## src/rtl/puf_challenge_sequencer.sv

```systemverilog
// rtl/puf_challenge_sequencer.sv - drives a PUF subblock through a challenge sequence and assembles the response
//
// Purpose:
//   Runs NUM_BITS races on one puf_parallel_subblock, one challenge per bit. Each bit
//   walks CLEAR -> ARM -> RACE -> CAPTURE -> NEXT. After the last bit the block
//   pulses resp_valid in DONE. A race that never finishes is abandoned after
//   TIMEOUT_CYCLES and scores 0.
//
// Optional build macro:
//   PUF_MAJORITY_VOTE_EN - each challenge is raced three times. The response bit is
//   the majority of the three outcomes. A timed-out race counts as 0.
//
// Ports:
//   clock, reset           system clock, asynchronous active-low reset
//   start, seed_challenge  run request (honoured only in IDLE) and first challenge
//   busy                   high from the cycle after start is accepted until DONE exits
//   resp_valid             one-cycle pulse, high while in DONE
//   response               bit i is the outcome of challenge i
//   timeout_err            sticky per run; set if any race timed out
//   puf_challenge          challenge to the subblock
//   puf_enable             ring oscillator enables to the subblock
//   puf_reset              active-high reset to the subblock counters and arbiter
//   puf_out, puf_done      subblock result and done, asynchronous to clock
module puf_challenge_sequencer #(
  parameter int NUM_BITS       = 16,
  parameter int SETTLE_CYCLES  = 4,
  parameter int TIMEOUT_CYCLES = 65535
) (
  input  logic                clock,
  input  logic                reset,
  input  logic                start,
  input  logic [7:0]          seed_challenge,
  output logic                busy,
  output logic                resp_valid,
  output logic [NUM_BITS-1:0] response,
  output logic                timeout_err,
  output logic [7:0]          puf_challenge,
  output logic [31:0]         puf_enable,
  output logic                puf_reset,
  input  logic                puf_out,
  input  logic                puf_done
);

  localparam int IDX_W = (NUM_BITS > 1) ? $clog2(NUM_BITS) : 1;
  localparam int SET_W = $clog2(SETTLE_CYCLES + 1);
  localparam logic [IDX_W-1:0] IDX_LAST = IDX_W'(NUM_BITS - 1);
  localparam logic [SET_W-1:0] SET_LAST = SET_W'(SETTLE_CYCLES - 1);
  localparam logic [15:0]      TO_LAST  = 16'(TIMEOUT_CYCLES - 1);

  typedef enum logic [2:0] {
    S_IDLE,
    S_CLEAR,
    S_ARM,
    S_RACE,
    S_CAPTURE,
    S_NEXT,
    S_DONE
  } state_t;

  state_t           state;
  state_t           state_nxt;
  logic [IDX_W-1:0] bit_idx;
  logic [SET_W-1:0] settle_cnt;
  logic [15:0]      to_cnt;
  logic             race_timed_out;
  logic             done_meta;
  logic             done_s;
  logic             out_meta;
  logic             out_s;
  logic             cap_bit;
  logic             last_race;

`ifdef PUF_MAJORITY_VOTE_EN
  logic [1:0] vote_cnt;
  logic [1:0] ones_cnt;
  assign last_race = (vote_cnt == 2'd2);
`else
  assign last_race = 1'b1;
`endif

  // A timed-out race scores 0 regardless of what the arbiter output shows.
  assign cap_bit = race_timed_out ? 1'b0 : out_s;

  always_ff @(posedge clock or negedge reset) begin
    if (!reset) begin
      state <= S_IDLE;
    end else begin
      state <= state_nxt;
    end
  end

  always_comb begin
    state_nxt  = state;
    puf_reset  = 1'b1;
    puf_enable = 32'h0000_0000;
    case (state)
      S_IDLE: begin
        if (start) state_nxt = S_CLEAR;
      end
      S_CLEAR: begin
        if (settle_cnt == SET_LAST) state_nxt = S_ARM;
      end
      S_ARM: begin
        puf_reset  = 1'b0;
        puf_enable = 32'hFFFF_FFFF;
        state_nxt  = S_RACE;
      end
      S_RACE: begin
        puf_reset  = 1'b0;
        puf_enable = 32'hFFFF_FFFF;
        if (done_s || (to_cnt == TO_LAST)) state_nxt = S_CAPTURE;
      end
      S_CAPTURE: begin
        // Oscillators stop here; the counters keep their values for this cycle.
        puf_reset = 1'b0;
        state_nxt = S_NEXT;
      end
      S_NEXT: begin
        if (last_race && (bit_idx == IDX_LAST)) state_nxt = S_DONE;
        else state_nxt = S_CLEAR;
      end
      S_DONE: begin
        state_nxt = S_IDLE;
      end
      default: state_nxt = S_IDLE;
    endcase
  end

  always_ff @(posedge clock or negedge reset) begin
    if (!reset) begin
      busy           <= 1'b0;
      resp_valid     <= 1'b0;
      response       <= '0;
      timeout_err    <= 1'b0;
      puf_challenge  <= 8'h00;
      bit_idx        <= '0;
      settle_cnt     <= '0;
      to_cnt         <= 16'h0000;
      race_timed_out <= 1'b0;
      done_meta      <= 1'b0;
      done_s         <= 1'b0;
      out_meta       <= 1'b0;
      out_s          <= 1'b0;
`ifdef PUF_MAJORITY_VOTE_EN
      vote_cnt       <= 2'd0;
      ones_cnt       <= 2'd0;
`endif
    end else begin
      done_meta  <= puf_done;
      done_s     <= done_meta;
      out_meta   <= puf_out;
      out_s      <= out_meta;
      resp_valid <= (state_nxt == S_DONE);
      case (state)
        S_IDLE: begin
          if (start) begin
            bit_idx       <= '0;
            puf_challenge <= seed_challenge;
            response      <= '0;
            timeout_err   <= 1'b0;
            busy          <= 1'b1;
            settle_cnt    <= '0;
`ifdef PUF_MAJORITY_VOTE_EN
            vote_cnt      <= 2'd0;
            ones_cnt      <= 2'd0;
`endif
          end
        end
        S_CLEAR: begin
          if (settle_cnt == SET_LAST) settle_cnt <= '0;
          else settle_cnt <= settle_cnt + SET_W'(1);
        end
        S_ARM: begin
          to_cnt         <= 16'h0000;
          race_timed_out <= 1'b0;
        end
        S_RACE: begin
          if (!done_s) begin
            if (to_cnt == TO_LAST) begin
              timeout_err    <= 1'b1;
              race_timed_out <= 1'b1;
            end else if (to_cnt != 16'hFFFF) begin
              to_cnt <= to_cnt + 16'd1;
            end
          end
        end
        S_CAPTURE: begin
`ifdef PUF_MAJORITY_VOTE_EN
          if (last_race) begin
            // Majority of three: the earlier two outcomes are summarised in ones_cnt.
            response[bit_idx] <= (ones_cnt == 2'd2) || ((ones_cnt == 2'd1) && cap_bit);
          end else if (cap_bit) begin
            ones_cnt <= ones_cnt + 2'd1;
          end
`else
          response[bit_idx] <= cap_bit;
`endif
        end
        S_NEXT: begin
`ifdef PUF_MAJORITY_VOTE_EN
          if (!last_race) begin
            vote_cnt <= vote_cnt + 2'd1;
          end else begin
            vote_cnt <= 2'd0;
            ones_cnt <= 2'd0;
          end
`endif
          if (last_race && (bit_idx != IDX_LAST)) begin
            bit_idx       <= bit_idx + IDX_W'(1);
            puf_challenge <= puf_challenge + 8'd1;
          end
        end
        S_DONE: begin
          busy <= 1'b0;
        end
        default: ;
      endcase
    end
  end

endmodule

```

## config.mk

```make
export PLATFORM = ihp-sg13g2
export DESIGN_NAME = puf_challenge_sequencer
export DESIGN_NICKNAME = d
export VERILOG_FILES = /design/src/rtl/puf_challenge_sequencer.sv
export SDC_FILE = /design/constraint.sdc
export NUM_CORES = 1
export LEC_CHECK = 0
export BUFFER_PORTS_ARGS = -buffer_cell sg13g2_buf_2
export CORE_ASPECT_RATIO = 1.75
export CORE_MARGIN = 25
export CORE_UTILIZATION = 45
export CTS_CLUSTER_DIAMETER = 200
export DETAILED_ROUTE_END_ITERATION = 8
export HOLD_SLACK_MARGIN = 0.08
export PLACE_DENSITY = 0.75
export SLEW_MARGIN = 40
export SYNTH_ARGS = -nofsm -noshare
export SYNTH_HDL_FRONTEND = slang
export SYNTH_SLANG_ARGS = --single-unit
```

## constraint.sdc

```tcl
create_clock -name clock -period 1.39 [get_ports clock]
set_clock_uncertainty 0.05 [all_clocks]
set_input_delay 0.139 -clock clock [delete_from_list [all_inputs] [get_ports clock]]
set_output_delay 0.139 -clock clock [all_outputs]
set_load 0.02 [all_outputs]
```

==> run metrics, run 1 <==
run status complete, but fails checks; failing checks max-fanout violations; total number of vias 3317; worst vdd ir 6620 uV; power per standard cell area 901 nW/um2; crit path kind reg -> reg; Worst-Skew Late Latency 0.30 ns; CTS tree built; PnR Total Power 7430 uW; DRC 0; RSZ-0062 raised after global routing true; share of cells above drive strength 1 0.223; Vias/cell 6.11; Setup crit end kind register; mux cell area share after synthesis 0.0496; diode count 0; fin crit period 1.33 ns; Final period util 0.954; clk buf depth 2; Starting Density 0.466; max_slew headroom 0.867; Area growth syn-to-layout 32.6%; max frequency 0.754 GHz; cell area after synthesis 6220 um2; number of distinct library cells after synthesis 29; crit-path max FO 7; sequential share of power 0.391; Tapcells 0; port bufs 72; required time of the worst setup path 1.50 ns; htree depth 4; Worst setup SP type register; Die Ht 206 um; DR WL/cell 25.0 um; boundary pin count 73; Congestion Overflow GR 0; final instance area 8250 um2; core area 13400 um2; most common cell after layout, fill and taps aside buf_2; GP Congestion 0.549; Compound-Gate Fraction of Synth Area 0.129; synthesis-stage register bit count 58; clock sinks 58; Ys Warns 1; initial antenna violation count 0; cells along the critical path nand4_1, buf_1, nor4_2, buf_1, or4_2, nand3_1; Detail Placement HPWL 10400 um; Max-Cap Viols 0; final-stage net count 552; TNS Setup 0 ns; Total Routed Length 13600 um; XOR/XNOR share of the synthesized area 0.00233; largest family of logic cells by synthesized area simple AND/OR/NAND/NOR gates; placed cell area 6990 um2; CP Buf/Inv Count 2; final setup violation count 0; root buf cell buf_8; max-fanout violation count 1; slew of the pin with the lowest slew margin 0.334 ns; arrival time worst endpoint 1.44 ns; Synth Net Count 425; Simple-Gate Fraction of Synth Area 0.279; fill cell count 685; Horiz. Die Dim 139 um; Reg area 2840 um2; Worst path slowest cell nor4_2; Post-Syn Area per Cell 15.1 um2; final hold viol count 0; largest net degree at the start of global routing 17; cell internal pwr 5370 uW; sequential element share of the synthesized area 0.457; GR Util All Layers 0.0653; Clock Pin Slew Worst Setup and Hold Paths 0.03 ns; most frequent CP cell buf_1; Leak 0.387 uW; Comb pwr share 0.293; Psw 2060 uW; first-pass GRT wire length 21100 um; Clk pwr share 0.316; drt first-iter violations 218; most frequent cells in the layout buf_2 (72), buf_1 (62), dfrbpq_1 (56), o21ai_1 (37), nand2_1 (31); Multi-input gate area 2890 um2; vias in the first global route 3316; die area 28500 um2; Placement Rows 40; Final ANT Viol Nets 0; CTS buffer count 17; Initial DRT Pass Iterations 4; crit-path leading delay family simple AND/OR/NAND/NOR gates; class of the worst hold path in -> reg; Mapped Cells 412; switching fraction of total power 0.277; Max Slew Vio Count 0; CP peak stage delay 0.26 ns
## metrics by stage
stage | hold slack (ns) | utilization | setup WS, ns | instances
finish | 0.108 | 0.618 | 0.0636 | 543
global placement | 0.136 | 0.524 | 0.115 | 498
CTS | 0.0897 | 0.601 | -0.000324 | 539
global route | 0.119 | 0.618 | -0.0151 | 543
detailed placement | 0.136 | 0.524 | 0.111 | 498
floorplan | 0.121 | - | 0.153 | 412
## logic make-up after synthesis
group                     Yosys count
and+or+nand+nor                   184
AOI/OAI and AO/OA                  79
buffers and inverters              73
DFF                                58
muxes                              17
xor gates and xnor gates            1
## power by group through the flow
stage / combinational [uW] / clock [uW] / sequential (uW)
after floorplan: 1210 / 0 / 2930
after global placement: 1860 / 0 / 2910
after CTS: 1980 / 2390 / 2900
after global routing: 2380 / 2450 / 2940
final: 2180 / 2350 / 2910
after detailed placement: 1890 / 0 / 2920
## worst register-to-register path, delay by kind of cell, from the launching register on
family / cells / stage delay (ns)
AND/OR/NAND/NOR: 4 / 0.58
buffers and inverters: 2 / 0.35
flip-flops: 1 / 0.22
## registers in the layout, indices dropped and copies added, names as in the netlist
signal          count
out_s               1
bit_idx             4
out_meta            1
done_s              1
race_timed_out      1
response           16
to_cnt             16
busy                1
timeout_err         1
done_meta           1
settle_cnt          3
puf_challenge       8
resp_valid          1
state               3
## final timing paths
kind                                        start          endpoint  slack (ns)  depth (start not counted)
worst min-delay path            seed_challenge[3]  puf_challenge[3]        0.11                          4
worst min register to register           out_meta             out_s        0.14                          0
max in group asynchronous                   reset        bit_idx[1]        0.45                          4
min in group asynchronous                   reset        to_cnt[11]        0.39                          2
worst max register to register          to_cnt[4]         to_cnt[6]        0.06                          6
worst max-delay path                    to_cnt[4]         to_cnt[6]        0.06                          6
## what timing repair did
| action | CTS | global route |
|---|---|---|
| hold buffers | 11 | 0 |
| endpoints found under the hold margin | 13 | 0 |
| gates resized for setup | 5 | 20 |
| pin swaps | 0 | 1 |
| setup buffers | 7 | 4 |
| endpoints found under the setup margin | 28 | 31 |
## synthesized netlist by cell type
master / count / share of area
and4_1: 3 / 0.0070
nor2b_1: 8 / 0.012
buf_8: 1 / 0.0038
o21ai_1: 37 / 0.054
nand2_1: 32 / 0.037
a21oi_1: 15 / 0.022
nor3_1: 13 / 0.019
nor4_1: 8 / 0.014
or3_1: 2 / 0.0041
dfrbpq_1: 58 / 0.46
nand3_1: 24 / 0.035
mux2_1: 17 / 0.050
nor4_2: 2 / 0.0070
or4_2: 6 / 0.016
nand2b_1: 22 / 0.032
or2_1: 4 / 0.0058
buf_1: 47 / 0.055
and2_1: 21 / 0.031
nand4_1: 9 / 0.016
and3_1: 2 / 0.0041
or4_1: 2 / 0.0047
nor2_1: 20 / 0.023
nand3b_1: 6 / 0.012
inv_1: 20 / 0.017
a221oi_1: 1 / 0.0023
a22oi_1: 9 / 0.016
buf_2: 5 / 0.0073
a21o_1: 17 / 0.035
xor2_1: 1 / 0.0023
## area by class of cell
cell class	instances	area share
Multi-Input combinational cell	281	0.350
Sequential cell	58	0.345
Timing Repair Buffer	161	0.197
Clock buffer	17	0.0908
Inverter	20	0.0136
Clock inverter	6	0.00396
## per-layer routing
metal | GRT usage | wire length (um) | vias to the layer above
Metal1 | - | - | 1713
Metal2 | 0.182 | 7840 | 1527
Metal3 | 0.0894 | 5320 | 77
Metal4 | 0.000958 | 429 | 0
Metal5 | 0 | 0 | -
Power figures use the tool's default switching activity.
==> run 2, diff against run 1 <==
--- a/config.mk
+++ b/config.mk
@@ -13,6 +13,7 @@
 export DETAILED_ROUTE_END_ITERATION = 8
 export HOLD_SLACK_MARGIN = 0.08
 export PLACE_DENSITY = 0.75
+export SETUP_SLACK_MARGIN = 0.15
 export SLEW_MARGIN = 40
 export SYNTH_ARGS = -nofsm -noshare
 export SYNTH_HDL_FRONTEND = slang
==> run 2 against run 1 <==
Compared with the run above: the run still ends with max-fanout violations unresolved; global-route usage increased by 0.59 points; first-iteration DRC count rose by 5.0%; via count grew 7.4%; sequential share of layout area shrank 3.9 points; non-clock buffer count up 25; wire length increased by 16%; setup slack improved by 0.070 ns; critical path type is now reg -> out; largest cell class unchanged.
==> run metrics, run 2 (synthesis gave the netlist of run 1 again) <==
crit-path leading delay family buffers and inverters; crit-path max FO 3; worst r2r dst to_cnt[9]; Area growth syn-to-layout 50.3%; vias in the first global route 3428; PnR Total Power 8510 uW; TNS Setup 0 ns; Hold Worst Slack 0.112 ns; Hold Startpoint seed_challenge[3]; crit path kind reg -> out; Tapcells 0; R2R setup slack 0.16 ns; CTS tree built; Final ANT Viol Nets 0; boundary pin count 73; CP Buf/Inv Count 5; Congestion Overflow GR 0; Worst setup SP type register; worst vdd ir 5030 uV; class of the worst hold path in -> reg; final hold viol count 0; final setup violation count 0; required time of the worst setup path 1.20 ns; dpl cells 498; largest net degree at the start of global routing 17; RSZ-0062 raised after global routing true; cells along the critical path buf_8, nand2b_1, buf_8, buf_16, buf_16, and2_1, buf_8; Leak 0.356 uW; max frequency 0.796 GHz; share of cells above drive strength 1 0.275; die area 28500 um2; DRC 0; CTS buffer count 17; Detail Placement HPWL 10400 um; final-stage net count 577; Horiz. Die Dim 139 um; beginning of the critical path state[2]; Starting Density 0.466; core area 13400 um2; run status complete, but fails checks; CP Depth 7; power per standard cell area 910 nW/um2; Clock Pin Slew Worst Setup and Hold Paths 0.03 ns; reg2reg start to_cnt[3]; first-pass GRT wire length 22900 um; top flop regs response x16, to_cnt x16, puf_challenge x8; Worst Reg-to-Reg Cells 6; Finished Layout Cells 568; drt first-iter violations 229; Total Routed Length 15700 um; port bufs 72; htree depth 4; max_slew headroom 0.893; Worst-Skew Late Latency 0.29 ns; clk buf depth 2; most frequent cells in the layout buf_1 (64), buf_2 (63), dfrbpq_1 (48), o21ai_1 (37), buf_16 (34); slew of the pin with the lowest slew margin 0.268 ns; total number of vias 3563; Worst path slowest cell dfrbpq_2; most frequent CP cell buf_8; diode count 0; Vias/cell 6.27; max-fanout violation count 1; failing checks max-fanout violations; Max-Cap Viols 0; Max Slew Vio Count 0; GP Congestion 0.549; initial antenna violation count 0; Final period util 0.904; GR Util All Layers 0.0712; CP peak stage delay 0.20 ns; arrival time worst endpoint 1.07 ns; fin crit period 1.26 ns; Setup crit end kind primary output; Initial DRT Pass Iterations 5; Die Ht 206 um; clock sinks 58; most common cell after layout, fill and taps aside buf_1; root buf cell buf_8; CP endpoint puf_reset; Placement Rows 40; DR WL/cell 27.7 um
## run 2: worst min path at each step
| stage | slack [ns] | depth (start not counted) | end |
|---|---|---|---|
| 3_5_place_dp | 0.14 | 0 | out_s |
| 5_1_grt | 0.13 | 4 | puf_challenge[3] |
| 2_1_floorplan | 0.12 | 0 | done_meta |
| 6_report | 0.11 | 4 | puf_challenge[3] |
| 3_3_place_gp | 0.14 | 0 | done_s |
| 4_1_cts | 0.09 | 4 | puf_challenge[3] |
## run 2: per-stage QoR
stage	area, um2	utilization	setup slack [ns]
6_report	9350	0.700	0.134
5_1_grt	9350	0.700	0.0867
4_1_cts	8800	0.659	0.124
3_5_place_dp	6990	0.524	0.111
3_3_place_gp	6990	0.524	0.115
2_1_floorplan	6220	-	0.153
## run 2: tightest hold or removal path: cells and delay by family
kind            cells  cell delay, ns
compound gates      2            0.13
simple gates        1            0.08
buf+inv             1            0.06
## run 2: layer usage
metal	wire length, um	global-route usage
Metal4	921	0.00431
Metal3	5680	0.0927
Metal5	15	0
Metal2	9120	0.201
## run 2: where the power goes
| group | switching (uW) | total [uW] | internal [uW] |
|---|---|---|---|
| clock network | 628 | 2360 | 1730 |
| logic | 1460 | 3220 | 1760 |
| registers | 230 | 2930 | 2700 |
| total | 2320 | 8510 | 6190 |
## run 2: repair_timing
| item | CTS | global route |
|---|---|---|
| endpoints found under the hold margin | 13 | 0 |
| hold buffers | 11 | 0 |
| endpoints found under the setup margin | 47 | 62 |
| pin swaps | 3 | 14 |
| setup buffers | 20 | 16 |
| resized for setup | 65 | 43 |
## run 2: layout make-up
cell class / instances / area [um2]
Multi-Input combinational cell: 281 / 2910
Clock inverter: 6 / 32.7
Sequential cell: 58 / 2860
Inverter: 20 / 123
Timing Repair Buffer: 186 / 2680
Fill cell: 582 / 4000
Clock buffer: 17 / 749
